`src/rtl/mc_ctrl.sv`:
```
// mc_ctrl: multi-cycle control unit for the MIPS-lite datapath.
// Runs each instruction through FETCH/DECODE/EXEC/MEM/WB, drives the ifu
// PC-update controls, IR/regfile/ALU/data-memory controls, and counts
// retired instructions. An unsupported op/funct pair parks the unit in TRAP.
module mc_ctrl (
    input  logic        clk,
    input  logic        reset_n,
    input  logic        ins_valid,
    input  logic [5:0]  op,
    input  logic [5:0]  funct,
    input  logic        zero,
    output logic        ir_we,
    output logic        pc_we,
    output logic        npc_sel,
    output logic        jctl,
    output logic        reg_we,
    output logic        reg_dst,
    output logic        alu_src,
    output logic        ext_op,
    output logic [1:0]  alu_op,
    output logic        mem_we,
    output logic        mem_to_reg,
    output logic [2:0]  state,
    output logic        illegal,
    output logic [31:0] icount
);

    typedef enum logic [2:0] {
        FETCH  = 3'd0,
        DECODE = 3'd1,
        EXEC   = 3'd2,
        MEM    = 3'd3,
        WB     = 3'd4,
        TRAP   = 3'd7
    } state_t;

    localparam logic [1:0] ALU_ADD = 2'b00;
    localparam logic [1:0] ALU_SUB = 2'b01;
    localparam logic [1:0] ALU_OR  = 2'b10;
    localparam logic [1:0] ALU_LUI = 2'b11;

    state_t      state_r;
    state_t      next_state_s;
    logic [31:0] icount_r;
    logic        illegal_r;

    logic is_addu_s, is_subu_s, is_ori_s, is_lui_s;
    logic is_lw_s, is_sw_s, is_beq_s, is_j_s, is_legal_s;

    logic ir_we_s, pc_we_s, reg_we_s, mem_we_s;
    logic npc_sel_s, jctl_s, retire_s;

    // Instruction decode from the IR opcode and function fields.
    always_comb begin
        is_addu_s  = (op == 6'h00) && (funct == 6'h21);
        is_subu_s  = (op == 6'h00) && (funct == 6'h23);
        is_ori_s   = (op == 6'h0D);
        is_lui_s   = (op == 6'h0F);
        is_lw_s    = (op == 6'h23);
        is_sw_s    = (op == 6'h2B);
        is_beq_s   = (op == 6'h04);
        is_j_s     = (op == 6'h02);
        is_legal_s = is_addu_s | is_subu_s | is_ori_s | is_lui_s |
                     is_lw_s | is_sw_s | is_beq_s | is_j_s;
    end

    // Static datapath controls; only meaningful in EXEC/MEM/WB.
    always_comb begin
        reg_dst    = is_addu_s | is_subu_s;
        alu_src    = is_ori_s | is_lui_s | is_lw_s | is_sw_s;
        ext_op     = is_lw_s | is_sw_s | is_beq_s;
        mem_to_reg = is_lw_s;
        if (is_subu_s || is_beq_s) begin
            alu_op = ALU_SUB;
        end else if (is_ori_s) begin
            alu_op = ALU_OR;
        end else if (is_lui_s) begin
            alu_op = ALU_LUI;
        end else begin
            alu_op = ALU_ADD;
        end
    end

    // Next-state logic and state-gated enables for the instruction sequencer.
    always_comb begin
        next_state_s = state_r;
        ir_we_s      = 1'b0;
        pc_we_s      = 1'b0;
        reg_we_s     = 1'b0;
        mem_we_s     = 1'b0;
        npc_sel_s    = 1'b0;
        jctl_s       = 1'b0;
        retire_s     = 1'b0;
        case (state_r)
            FETCH: begin
                ir_we_s = ins_valid;
                pc_we_s = ins_valid;
                if (ins_valid) begin
                    next_state_s = DECODE;
                end else begin
                    next_state_s = FETCH;
                end
            end
            DECODE: begin
                if (is_j_s) begin
                    pc_we_s      = 1'b1;
                    jctl_s       = 1'b1;
                    retire_s     = 1'b1;
                    next_state_s = FETCH;
                end else if (!is_legal_s) begin
                    next_state_s = TRAP;
                end else begin
                    next_state_s = EXEC;
                end
            end
            EXEC: begin
                if (is_beq_s) begin
                    npc_sel_s    = 1'b1;
                    pc_we_s      = zero;
                    retire_s     = 1'b1;
                    next_state_s = FETCH;
                end else if (is_lw_s || is_sw_s) begin
                    next_state_s = MEM;
                end else begin
                    next_state_s = WB;
                end
            end
            MEM: begin
                if (is_sw_s) begin
                    mem_we_s     = 1'b1;
                    retire_s     = 1'b1;
                    next_state_s = FETCH;
                end else begin
                    next_state_s = WB;
                end
            end
            WB: begin
                reg_we_s     = 1'b1;
                retire_s     = 1'b1;
                next_state_s = FETCH;
            end
            TRAP: begin
                next_state_s = TRAP;
            end
            default: begin
                next_state_s = FETCH;
            end
        endcase
    end

    // Write enables drop the instant reset asserts, even mid-cycle.
    always_comb begin
        ir_we   = ir_we_s  & reset_n;
        pc_we   = pc_we_s  & reset_n;
        reg_we  = reg_we_s & reset_n;
        mem_we  = mem_we_s & reset_n;
        npc_sel = npc_sel_s;
        jctl    = jctl_s;
    end

    // Sequencer state register.
    always_ff @(posedge clk or negedge reset_n) begin
        if (!reset_n) begin
            state_r <= FETCH;
        end else begin
            state_r <= next_state_s;
        end
    end

    // Retired-instruction counter; wraps naturally at 32 bits.
    always_ff @(posedge clk or negedge reset_n) begin
        if (!reset_n) begin
            icount_r <= 32'd0;
        end else if (retire_s) begin
            icount_r <= icount_r + 32'd1;
        end else begin
            icount_r <= icount_r;
        end
    end

    // Sticky illegal flag, set together with entry into TRAP.
    always_ff @(posedge clk or negedge reset_n) begin
        if (!reset_n) begin
            illegal_r <= 1'b0;
        end else if (next_state_s == TRAP) begin
            illegal_r <= 1'b1;
        end else begin
            illegal_r <= illegal_r;
        end
    end

    assign state   = state_r;
    assign icount  = icount_r;
    assign illegal = illegal_r;

endmodule

```
`config.mk`:
```
export PLATFORM = ihp-sg13g2
export DESIGN_NAME = mc_ctrl
export DESIGN_NICKNAME = d
export VERILOG_FILES = /design/src/rtl/mc_ctrl.sv
export SDC_FILE = /design/constraint.sdc
export NUM_CORES = 1
export LEC_CHECK = 0
export BUFFER_PORTS_ARGS = -buffer_cell sg13g2_buf_2
export CAP_MARGIN = 20
export CORE_ASPECT_RATIO = 1.1
export CORE_MARGIN = 17
export CORE_UTILIZATION = 42
export DETAILED_ROUTE_END_ITERATION = 8
export PLACE_DENSITY = 0.67
export SLEW_MARGIN = 30
export SYNTH_ARGS = -nofsm -noshare
export SYNTH_HDL_FRONTEND = slang
export SYNTH_SLANG_ARGS = --single-unit
```
`constraint.sdc`:
```
create_clock -name clk -period 1.45 [get_ports clk]
set_clock_uncertainty 0.15 [all_clocks]
set_input_delay 0.29 -clock clk [delete_from_list [all_inputs] [get_ports clk]]
set_output_delay 0.29 -clock clk [all_outputs]
set_load 0.005 [all_outputs]
```
`ihp-sg13g2_excerpts/config.mk`:
```
# From ihp-sg13g2/config.mk (excerpt)
# The design's config.mk overrides what is set with ?=.
export DONT_USE_CELLS += \
sg13g2_lgcp_1 \
sg13g2_sighold \
sg13g2_slgcp_1 \
sg13g2_dfrbp_2
export IO_PLACER_V ?= Metal2
export IO_PLACER_H ?= Metal3
export CORE_MARGIN ?= 17.5
export PLACE_DENSITY ?= 0.65
export MIN_ROUTING_LAYER    ?= Metal2
export MAX_ROUTING_LAYER    ?= Metal5
```
`ihp-sg13g2_excerpts/tech.lef`:
```
# From ihp-sg13g2/lef/sg13g2_tech.lef (excerpt)
LAYER Metal1
  TYPE ROUTING ;
  DIRECTION HORIZONTAL ;
  PITCH 0.42 ;
  WIDTH 0.16 ;
END Metal1
LAYER Metal2
  TYPE ROUTING ;
  DIRECTION VERTICAL ;
  PITCH 0.48 ;
  WIDTH 0.20 ;
END Metal2
LAYER Metal3
  TYPE ROUTING ;
  DIRECTION HORIZONTAL ;
  PITCH 0.42 ;
  WIDTH 0.20 ;
END Metal3
LAYER Metal4
  TYPE ROUTING ;
  DIRECTION VERTICAL ;
  PITCH 0.48 ;
  WIDTH 0.20 ;
END Metal4
LAYER Metal5
  TYPE ROUTING ;
  DIRECTION HORIZONTAL ;
  PITCH 0.42 ;
  WIDTH 0.20 ;
END Metal5
# From ihp-sg13g2/lef/sg13g2_stdcell.lef (excerpt)
SITE CoreSite
  CLASS CORE ;
  SIZE 0.48 BY 3.78 ;
END CoreSite
```
`ihp-sg13g2_excerpts/setRC.tcl`:
```
# From ihp-sg13g2/setRC.tcl (excerpt)
# Resistance in kohm and capacitance in pF, per um of wire. Final timing uses extracted values instead.
set_layer_rc -layer Metal2 -resistance 2.53519E-03 -capacitance 1.69121E-04
set_layer_rc -layer Metal3 -resistance 1.54329E-03 -capacitance 1.82832E-04
set_layer_rc -layer Metal4 -resistance 6.31424E-04 -capacitance 1.66454E-04
set_layer_rc -layer Metal5 -resistance 6.84051E-04 -capacitance 8.57431E-05
set_wire_rc -signal -resistance 2.07259E-03 -capacitance 1.73072E-04
set_wire_rc -clock -resistance 2.48603E-03 -capacitance 1.44812E-04
```
`ihp-sg13g2_excerpts/cells.lib`:
```
/* An excerpt, not the whole library; the values are those that the flow read. It holds, for a
   selection of cell families, the type with the most total area after synthesis of the first run.
   It also covers part of the worst setup path after synthesis of the first run. Delay tables are
   given for some arcs of that path, cut to the rows and columns near its slews and loads. Where
   several tables fit an arc's edges, the slowest sets its delay; tables that set no delay on this
   path are left out. Other cells, attributes and tables are omitted. */
/* ihp-sg13g2/lib/sg13g2_stdcell_typ_1p20V_25C.lib */
library (sg13g2_stdcell_typ_1p20V_25C) {
  delay_model : table_lookup;
  capacitive_load_unit (1,pf);
  leakage_power_unit : "1pW";
  time_unit : "1ns";
  voltage_unit : "1V";
  input_threshold_pct_fall : 50;
  input_threshold_pct_rise : 50;
  nom_temperature : 25;
  nom_voltage : 1.2;
  output_threshold_pct_fall : 50;
  output_threshold_pct_rise : 50;
  slew_lower_threshold_pct_fall : 20;
  slew_lower_threshold_pct_rise : 20;
  slew_upper_threshold_pct_fall : 80;
  slew_upper_threshold_pct_rise : 80;
  operating_conditions (sg13g2_stdcell_typ_1p20V_25C) {
    process : 1;
    temperature : 25;
    voltage : 1.2;
  }
  lu_table_template (TIMING_DELAY_7x7ds1) {
    variable_1 : input_net_transition;
    variable_2 : total_output_net_capacitance;
  }
  cell (sg13g2_a21oi_1) {
    area : 9.072;
    cell_leakage_power : 114.477;
    pin (Y) {
      direction : "output";
      function : "!((A1*A2)+B1)";
      timing () {
        related_pin : "A2";
        timing_sense : negative_unate;
        timing_type : combinational;
        cell_rise (TIMING_DELAY_7x7ds1) {
          index_1 ("0.0186, 0.0966");
          index_2 ("0.001, 0.0234");
          values ( \
            "0.0549455, 0.186451", \
            "0.0831245, 0.219637" \
          );
        }
      }
    }
    pin (A1) {
      direction : "input";
      capacitance : 0.00301392;
      rise_capacitance : 0.00298592;
      fall_capacitance : 0.00304192;
    }
    pin (A2) {
      direction : "input";
      capacitance : 0.00304949;
      rise_capacitance : 0.00309582;
      fall_capacitance : 0.00300316;
    }
    pin (B1) {
      direction : "input";
      capacitance : 0.00287829;
      rise_capacitance : 0.0029488;
      fall_capacitance : 0.00280779;
    }
  }
  cell (sg13g2_buf_2) {
    area : 9.072;
    pin (X) {
      direction : "output";
      function : "A";
      timing () {
        related_pin : "A";
        timing_sense : positive_unate;
        timing_type : combinational;
        cell_fall (TIMING_DELAY_7x7ds1) {
          index_1 ("0.0186, 0.0966");
          index_2 ("0.001, 0.0468");
          values ( \
            "0.0610477, 0.122568", \
            "0.0973287, 0.160149" \
          );
        }
      }
    }
    pin (A) {
      direction : "input";
      capacitance : 0.00261926;
      rise_capacitance : 0.002663;
      fall_capacitance : 0.00257552;
    }
  }
  cell (sg13g2_dfrbpq_1) {
    area : 48.9888;
    cell_leakage_power : 510.516;
    pin (Q) {
      direction : "output";
      function : "IQ";
    }
    pin (CLK) {
      direction : "input";
      capacitance : 0.00276968;
      rise_capacitance : 0.00296935;
      fall_capacitance : 0.00253673;
    }
    pin (D) {
      direction : "input";
      capacitance : 0.00141962;
      rise_capacitance : 0.00140953;
      fall_capacitance : 0.00142972;
    }
    pin (RESET_B) {
      direction : "input";
      capacitance : 0.00508666;
      rise_capacitance : 0.00509659;
      fall_capacitance : 0.00507838;
    }
    ff (IQ,IQN) {
      clear : "RESET_B'";
      clocked_on : "CLK";
      next_state : "D";
    }
  }
  cell (sg13g2_nand4_1) {
    area : 10.8864;
    cell_leakage_power : 91.5718;
    pin (Y) {
      direction : "output";
      function : "!(A*B*C*D)";
    }
    pin (A) {
      direction : "input";
      capacitance : 0.00287103;
      rise_capacitance : 0.00290247;
      fall_capacitance : 0.00283958;
    }
    pin (B) {
      direction : "input";
      capacitance : 0.00301034;
      rise_capacitance : 0.00310698;
      fall_capacitance : 0.00291369;
    }
    pin (C) {
      direction : "input";
      capacitance : 0.00302907;
      rise_capacitance : 0.00313842;
      fall_capacitance : 0.00291972;
    }
    pin (D) {
      direction : "input";
      capacitance : 0.00299934;
      rise_capacitance : 0.00312127;
      fall_capacitance : 0.00287742;
    }
  }
  cell (sg13g2_or4_1) {
    area : 14.5152;
    pin (X) {
      direction : "output";
      function : "(A+B+C+D)";
      timing () {
        related_pin : "A";
        timing_sense : positive_unate;
        timing_type : combinational;
        cell_fall (TIMING_DELAY_7x7ds1) {
          index_1 ("0.0186, 0.0966");
          index_2 ("0.001, 0.0234, 0.039");
          values ( \
            "0.186325, 0.273292, 0.314355", \
            "0.21251, 0.299456, 0.341238" \
          );
        }
      }
    }
    pin (A) {
      direction : "input";
      capacitance : 0.00258785;
      rise_capacitance : 0.00260102;
      fall_capacitance : 0.00257468;
    }
    pin (B) {
      direction : "input";
      capacitance : 0.00249715;
      rise_capacitance : 0.00253225;
      fall_capacitance : 0.00246206;
    }
    pin (C) {
      direction : "input";
      capacitance : 0.00246439;
      rise_capacitance : 0.00251537;
      fall_capacitance : 0.00241342;
    }
    pin (D) {
      direction : "input";
      capacitance : 0.00238229;
      rise_capacitance : 0.00248657;
      fall_capacitance : 0.00227801;
    }
  }
  cell (sg13g2_xor2_1) {
    area : 14.5152;
    cell_leakage_power : 184.817;
    pin (X) {
      direction : "output";
      function : "(A^B)";
      timing () {
        related_pin : "B";
        timing_sense : positive_unate;
        timing_type : combinational;
        when : "!A";
        cell_rise (TIMING_DELAY_7x7ds1) {
          index_1 ("0.0186, 0.0966, 0.174");
          index_2 ("0.001, 0.0234");
          values ( \
            "0.0748588, 0.203347", \
            "0.106176, 0.236836", \
            "0.127468, 0.258204" \
          );
        }
      }
    }
    pin (A) {
      direction : "input";
      capacitance : 0.00574527;
      rise_capacitance : 0.00581365;
      fall_capacitance : 0.00567688;
    }
    pin (B) {
      direction : "input";
      capacitance : 0.00513561;
      rise_capacitance : 0.00521677;
      fall_capacitance : 0.00505445;
    }
  }
}
```
=== Word-level counts from Yosys, hierarchy flattened ===
Cells that the tools add are included.

* Bits in registers: 36
* Input port bits: 16
* Logic and storage cells: 61

* $add $sub $neg: 1
* Equal/unequal tests: 14
* Multiplexer cells: 21
* Bitwise gates (word level): 16
* Reductions and logical operators: 6

{| class="wikitable"
|+ Operators with widths
! kind !! count
|-
| $add 32x1->32 const B || 1
|-
| $eq 6x6->1 const B || 4
|-
| $mux 3 || 5
|-
| $pmux 3 s5 || 1
|-
| $eq 6x4->1 const B || 2
|-
| $or 1x1->1 || 12
|-
| $mux 1 || 10
|-
| $eq 3x3->1 const B || 3
|-
| $eq 3x2->1 const B || 2
|-
| $eq 6x2->1 const B || 1
|-
| $eq 6x3->1 const B || 1
|-
| $logic_not 6->1 || 1
|-
| $mux 2 || 3
|-
| $and 1x1->1 || 4
|-
| $pmux 1 s4 || 1
|-
| $eq 3x1->1 const B || 1
|-
| $logic_not 3->1 || 1
|-
| $pmux 1 s3 || 1
|-
| $logic_and 1x1->1 || 2
|-
| $logic_or 1x1->1 || 2
|}

=== Depth between registers and ports, before layout ===
Gate-level depths: netlist of the first run.

* Depth in word-level cells: 13
* Gate-level depth with buffers: 8

=== Least setup slack after synthesis of the first run ===
Ideal clock, no wire load.

* Path kind: input -> register
* Start point: input op[4]
* End point: register icount_r[22] (netlist: icount[22])
* Setup time: 0.124 ns
* Data arrival time: 1.111 ns
* Required time: 1.176 ns
* Path slack: 0.065 ns
* Cell stages on the path: 7
* Path buffers: 2
* Cell sequence: or4_1 -> nor4_1 -> o21ai_1 -> buf_2 -> buf_4 -> a21oi_1 -> xor2_1

* Cells in the longest elaborated chain, start to end: 3

{| class="wikitable"
|+ Ends and longest elaborated chain
! element !! line !! text
|-
| start, declared || 9 || <nowiki>input logic [5:0] op,</nowiki>
|-
| $eq 6x6->1, or another cell as far along || 60 || <nowiki>is_sw_s = (op == 6'h2B);</nowiki>
|-
| $mux 1 (on tied branches) || 129, 105, 117 ||
|-
| $pmux 1 s4 * || 94 || <nowiki>case (state_r)</nowiki>
|-
| end signal, assigned || 175 || <nowiki>icount_r <= icount_r + 32'd1;</nowiki>
|-
| end signal, assigned || 177 || <nowiki>icount_r <= icount_r;</nowiki>
|-
| end, declared || 44 || <nowiki>logic [31:0] icount_r;</nowiki>
|}

Every way passes the cells marked *; elsewhere a longest branch is shown, timed or not.
A chain may end at the register's enable or synchronous reset.

=== Final worst setup path of the first run ===
* Start point: input op[0]
* End point: output pc_we

* Cells in the longest elaborated chain, start to end: 4

{| class="wikitable"
|+ Ends and longest elaborated chain
! element !! line !! text
|-
| $eq 6x3->1 / $eq 6x2->1 (equally long branches) || 61, 62 ||
|-
| $mux 1 (on tied branches) || 117, 105 ||
|-
| $pmux 1 s3 * || 94 ||
|-
| $and 1x1->1 * || 154 || <nowiki>pc_we = pc_we_s & reset_n;</nowiki>
|-
| end, declared || 13 || <nowiki>output logic pc_we,</nowiki>
|}

Marks and branches as above.

=== Cells and area after synthesis of the first run, for the excerpt's cell types ===
{| class="wikitable"
|+ Instances and area
! cell !! count !! area of all instances (µm²)
|-
| dfrbpq_1 || 36 || 1763.6
|-
| xor2_1 || 28 || 406.4
|-
| a21oi_1 || 28 || 254.0
|-
| nand4_1 || 19 || 206.8
|-
| buf_2 || 5 || 45.4
|-
| or4_1 || 3 || 43.5
|-
| types not in the excerpt (22) || 117 || 1117.6
|-
| all cells || 236 || 3837.4
|}

=== Worst setup path after synthesis of the first run, arc by arc ===
Ideal clock, no wire load.

* Path kind: input -> register
* Arrival at the input port: 0.2900 ns

{| class="wikitable"
|+ Arcs
! cell !! pins !! edge in and out !! slew at the input (ns) !! fanout !! load (pF) !! arc delay (ns)
|-
| or4_1 || A->X || fall->fall || 0.0000 || 2 || 0.0050 || 0.1956
|-
| nor4_1 || D->Y || fall->rise || 0.0484 || 2 || 0.0071 || 0.1536
|-
| o21ai_1 || A2->Y || rise->fall || 0.1808 || 1 || 0.0026 || 0.0846
|-
| buf_2 || A->X || fall->fall || 0.0466 || 6 || 0.0191 || 0.0986
|-
| buf_4 || A->X || fall->fall || 0.0426 || 10 || 0.0360 || 0.0984
|-
| a21oi_1 || A2->Y || fall->rise || 0.0425 || 1 || 0.0052 || 0.0886
|-
| xor2_1 || B->X || rise->rise || 0.0801 || 1 || 0.0014 || 0.1019
|}

* Data arrival time: 1.1112 ns
* Required time: 1.1764 ns
* Path slack: 0.0652 ns

==> metrics.md, run 1 <==
| Metric | Value |
|---|---|
| Mean Syn Cell Area | 16.3 µm² |
| RR Startpoint | icount[11] |
| Metal4 WL | 135 µm |
| Pre-CTS WS | -0.224 ns |
| Most used DFF post-synth | dfrbpq_1 |
| Die Area | 16800 µm² |
| Final min period | roughly 1.5 ns |
| # Max-Cap Violations | 0 |
| Reg2reg setup slack | 0.09 ns |
| Setup TNS | -0.0121 ns |
| Iteration-0 DRC Markers | 95 |
| Post-route setup slack | -0.0121 ns |
| Die height | 134 µm |
| Clock tree buffer depth | 2 |
| Count of hold-fix buffers inserted at cts | 0 |
| Tightest Pin Transition | roughly 0.23 ns |
| Synthesized flop and latch total | 36 |
| Hold Path Class | input port to async pin |
| Slew Viols, Final | 0 |
| Fin nets | 377 |
| Antenna diode count | 0 |
| Metal2 WL | 4420 µm |
| Max-fanout violation count | 0 |
| Initial antenna violation count | 0 |
| Ports | 64 |
| Drt first pass iters | 4 |
| Critical Path Sink | pc_we |
| Most common cell after layout, fill and taps aside | buf_2 |
| Initial core utilization | 43.0% |
| Hold Vio Cnt, Final | 0 |
| Crit path max-delay cell type | or4_1 |
| Power per cell area | ~500 nW/µm² |
| P&R area growth vs syn | 36.5% |
| Clock latency on the worst-skew pair | approximately 0.22 ns |
| Sequential area share after synthesis | 46.0% |
| Synth Cell Area | roughly 3800 µm² |
| Die width | 125 µm |
| Row count | 26 |
| Crit-path max cell delay | 0.22 ns |
| Placed insts | 346 |
| Setup crit start kind | input port |
| Global-route usage over all layers | 6.83% |
| TritonCTS clock tree | built |
| Routability Congestion | 0.545 |
| DRC violations left | 0 |
| Routed length on Metal3 | 3590 µm |
| Vias/cell | 5.58 |
| Final setup vio count | 1 |
| Max-slew headroom | approximately 91% |
| H-tree level count | 3 |
| Count of cell types in the netlist | 28 |
| Worst R2R Path Depth | 6 |
| Critical path, cell by cell | buf_16 > or4_1 > or2_1 > o21ai_1 > a22oi_1 > nor2b_1 > buf_2 |
| Worst Path Max Fanout | 5 |
| Final Util | 58.7% |
| Pin count of the biggest net entering global routing | 9 |
| TritonCTS Buffers | 9 |
| Top routing layer used | Metal4 |
| Worst Path Required | a little over 1 ns |
| RSZ-0062 raised after global routing | true |
| Grt total ovfl | 0 |
| Failing checks | setup timing |
| Vias | 2027 |
| First-pass GRT wire length | 12700 µm |
| Multi-input logic area | a little under 2000 µm² |
| RR Endpoint | icount[19] |
| Sequential Area | 1770 µm² |
| VDD IR max | 6.75 mV |
| Critical path launch point | op[0] |
| CP arrival | a little over 1 ns |
| Endpoint class of the critical path | output pin |
| Cell Count, Final, Fillers Out | between 300 and 400 |
| Cells after Synth | 236 |
| Worst-path clk slew | ~0.040 ns |
| Port buffer count | between 60 and 70 |
| YS warnings | 1 |
| Status | finished, violations left |
| Vias in the first global route | 2091 |
| Period utilization | 101% |
| Overall power | 0.00263 W |
| Pleak | 260 nW |
| Most frequent cells in the layout | buf_2, buf_1, dfrbpq_1 |
| Core region area | 8920 µm² |
| F_max | approximately 680 MHz |
| Syn Nets | 252 |
| Root buffer selected by CTS | buf_4 |
| Tapcell Cnt | 0 |
| Routed wire length | 8150 µm |
| Setup Crit Path Kind | input port to output pin |
| DRT antenna net count | 0 |
| WL/cell | 22.4 µm |
| Share of layout cells above drive strength 1 | between 30% and 40% |
| Fillers | 505 |
| Dpl hpwl | 6440 µm |
| Sink Count | 36 |
routing by layer:
layer / vias up / GRT usage (%)
Metal1: 1123 / -
Metal2: 877 / 17.4
Metal3: 27 / 10.7
Metal4: 0 / 0.0866
Metal5: - / 0
metrics by stage:
step	hold WS, ns	cell area, µm²
6_report	0.125	5240
5_1_grt	0.111	5240
4_1_cts	0.121	5040
3_5_place_dp	0.117	4850
3_3_place_gp	0.119	4840
2_1_floorplan	0.113	3840
critical path: cells and delay by family:
kind / cells / cell delay [ns]
AND/OR/NAND/NOR: 3 / 0.41
buffers and inverters: 2 / 0.15
AO/OA/AOI/OAI: 2 / 0.18
flip-flops by register name (all words and copies together), names as in the netlist:
register	cells
state	3
icount	32
illegal	1
timing repair:
action | in CTS | in global routing
setup endpoints to repair | 5 | 35
resized for setup | 5 | 18
pin swaps | 1 | 11
setup buffers | 0 | 4
synth_stat cells (2+ instances only):
master | instances | area share [%]
and4_1 | 7 | 2.6
nand3_1 | 14 | 3.3
and2_1 | 9 | 2.1
nor4_1 | 6 | 1.7
a22oi_1 | 2 | 0.57
and3_1 | 2 | 0.66
or4_1 | 3 | 1.1
xor2_1 | 28 | 11
o21ai_1 | 9 | 2.1
nor2_1 | 10 | 1.9
nor3_1 | 4 | 0.95
xnor2_1 | 3 | 1.1
inv_1 | 10 | 1.4
buf_2 | 5 | 1.2
nand4_1 | 19 | 5.4
a21oi_1 | 28 | 6.6
nand2b_1 | 5 | 1.2
nor2b_1 | 6 | 1.4
dfrbpq_1 | 36 | 46
nand2_1 | 13 | 2.5
buf_1 | 5 | 0.95
a21oi_2 | 4 | 1.5
buf_4 | 3 | 1.1
cells by family after synthesis:
logic type | Yosys count | share of synthesized area (%)
buffers and inverters | 24 | 5.30
flip-flops | 36 | 46.0
XOR/XNOR | 31 | 11.7
AO/OA/AOI/OAI | 44 | 11.2
AND/OR/NAND/NOR | 101 | 25.9
worst min path at each step:
stage	start	end	slack (ns)	cells past startpoint
after global routing	ins_valid	state[0]	0.11	3
after global placement	icount[31]	icount[31]	0.12	1
after detailed placement	icount[31]	icount[31]	0.12	1
after CTS	ins_valid	state[0]	0.12	3
final	reset_n	state[2]	0.13	1
after floorplan	icount[31]	icount[31]	0.11	1
area by class of cell:
type                       count  share of cell area [%]
multi-input combinational    176                    37.2
sequential                    36                    33.7
timing repair buffer         128                    25.1
clock buffer                   9                    2.49
inverter                      10                    1.07
clock inverter                 4                   0.416
report_power, final:
| part | internal (W) | switching, W |
|---|---|---|
| combinational | 0.000310 | 0.000320 |
| sequential | 0.00148 | 0.0000597 |
| clock | 0.000235 | 0.000227 |
| total | 0.00203 | 0.000607 |
Note: power is estimated with default switching activity, not from simulation.
==> run 2: changes to the inputs <==
--- a/config.mk
+++ b/config.mk
@@ -12,6 +12,7 @@
 export CORE_UTILIZATION = 42
 export DETAILED_ROUTE_END_ITERATION = 8
 export PLACE_DENSITY = 0.67
+export RECOVER_POWER = 25
 export SLEW_MARGIN = 30
 export SYNTH_ARGS = -nofsm -noshare
 export SYNTH_HDL_FRONTEND = slang
==> run 2 against run 1 <==
The run still ends with setup timing unresolved. Worst hold slack hardly changed. Utilization about the same. Global-route usage unchanged. Clock-buffer cell count did not move. Cell count unchanged. Die area unchanged. Cell area about the same. Sequential share of layout area hardly changed. Non-clock buffer count did not move. Register-to-register slack hardly changed. First-iteration DRC count rose by 4.2%. Critical path type unchanged. Largest cell class unchanged. Largest power group unchanged.
==> metrics.md, run 2 (synthesized netlist as in run 1, its figures left out) <==
| Metric | Value |
|---|---|
| Max-slew headroom | 90.8% |
| Most common cell after layout, fill and taps aside | buf_2 |
| WL/cell | 22.5 µm |
| Root buffer selected by CTS | buf_4 |
| Post-route cell area | 5230 µm² |
| Worst Path Max Fanout | 5 |
| Iteration-0 DRC Markers | 99 |
| Ports | 64 |
| Dpl hpwl | 6440 µm |
| Drt first pass iters | 4 |
| Pin count of the biggest net entering global routing | 9 |
| Grt total ovfl | 0 |
| Cell Count, Final, Fillers Out | 363 |
| Tightest Pin Transition | 0.232 ns |
| CP arrival | 1.02 ns |
| Port buffer count | 63 |
| GRT Max-Usage Layer | Metal2 |
| Sink Count | 36 |
| Slew Viols, Final | 0 |
| Tapcell Cnt | 0 |
| Vias/cell | 5.56 |
| Multi-input logic area | 1950 µm² |
| Max-fanout violation count | 0 |
| Die Area | about 17000 µm² |
| Clock latency on the worst-skew pair | roughly 0.22 ns |
| Worst Path Required | between 1 and 1.5 ns |
| Worst R2R Path Depth | 6 |
| Status | finished, violations left |
| Period utilization | 101% |
| Routability Congestion | 0.545 |
| P&R area growth vs syn | 36.4% |
| Post-route setup slack | -0.0142 ns |
| # Max-Cap Violations | 0 |
| Setup TNS | -0.0142 ns |
| Worst-path clk slew | about 0.040 ns |
| RSZ-0062 raised after global routing | true |
| DRT antenna net count | 0 |
| VDD IR max | 6.72 mV |
| Failing checks | setup timing |
| F_max | 683 MHz |
| First-pass GRT wire length | roughly 13000 µm |
| Setup crit start kind | input port |
| Vias in the first global route | about 2.1k |
| Fillers | 506 |
| Endpoint class of the critical path | output pin |
| Placed insts | around 350 |
| Power per cell area | 503 nW/µm² |
| Share of layout cells above drive strength 1 | 30.3% |
| Largest register FFs | 32 |
| Grt Metal3 use | 10.7% |
| Row count | 26 |
| Reg2reg setup slack | 0.09 ns |
| Initial antenna violation count | 0 |
| H-tree level count | 3 |
| Pleak | 260 nW |
| Count of hold-fix buffers inserted at cts | 0 |
| Die height | 134 µm |
| Initial core utilization | a little over two fifths |
| Hold Path Class | flop to flop |
| Most frequent cells in the layout | buf_2, buf_1, dfrbpq_1 |
| DP Area | 4850 µm² |
| Metal2 Resource Use GR | 17.4% |
| DRC violations left | 0 |
| Antenna diode count | 0 |
| Die width | 125 µm |
| Hold Vio Cnt, Final | 0 |
| Global-route usage over all layers | around 6.8% |
| Core region area | 8920 µm² |
| Routed wire length | about 8200 µm |
| Clock tree buffer depth | 2 |
| Metal4 usage | 0.0866% |
| TritonCTS Buffers | 9 |
| Sequential Area | 1770 µm² |
| Vias | 2019 |
| Hold Path Stages | 1 |
| Final setup vio count | 1 |
| Fin nets | 377 |
| TritonCTS clock tree | built |
| Setup Crit Path Kind | input port to output pin |
| Final min period | about 1.5 ns |
run 2: cell types whose count changed in the layout (fill, tap and decap cells not counted):
cell	delta
buf_1	+2
buf_2	-2
run 2: layout make-up:
| cell class | instances | area share [%] |
|---|---|---|
| Multi-Input combinational cell | 176 | 37.2 |
| Sequential cell | 36 | 33.8 |
| Timing Repair Buffer | 128 | 25.0 |
| Clock buffer | 9 | 2.50 |
| Inverter | 10 | 1.07 |
| Clock inverter | 4 | 0.416 |
run 2: final timing paths:
kind,startpoint,endpoint
max in group asynchronous,reset_n,icount[23]
hold / removal,icount[31],icount[31]
hold reg to reg,icount[31],icount[31]
setup / recovery,op[0],pc_we
setup reg to reg,icount[11],icount[19]
min in group asynchronous,reset_n,state[2]
run 2: critical path: stages:
cell and delay (ns):
buf_16 0.06, or4_1 0.22, or2_1 0.13, o21ai_1 0.10, a22oi_1 0.08, nor2b_1 0.06
buf_2 0.09
run 2: repair_timing:
| item | in CTS | in global routing |
|---|---|---|
| setup buffers | 0 | 4 |
| resized for setup | 5 | 18 |
| pin swaps | 1 | 11 |
| setup endpoints to repair | 5 | 35 |
run 2: per-layer routing:
metal / wire length (µm) / up-vias
Metal5: 0 / -
Metal4: 145 / 0
Metal3: 3590 / 32
Metal2: 4430 / 864
Metal1: - / 1123
run 2: through the flow:
step	utilization [%]	hold WS (ns)	setup slack, ns	total power, W
finish	58.7	0.125	-0.0142	0.00263
floorplan	-	0.113	0.0652	0.00186
global route	58.7	0.111	-0.0632	0.00277
global placement	54.3	0.119	-0.0800	0.00214
CTS	56.6	0.121	-0.0158	0.00263
detailed placement	54.4	0.117	-0.224	0.00215
run 2: power breakdown:
group	switching (W)	internal (W)
combinational	0.000320	0.000310
sequential	0.0000597	0.00148
clock	0.000227	0.000235
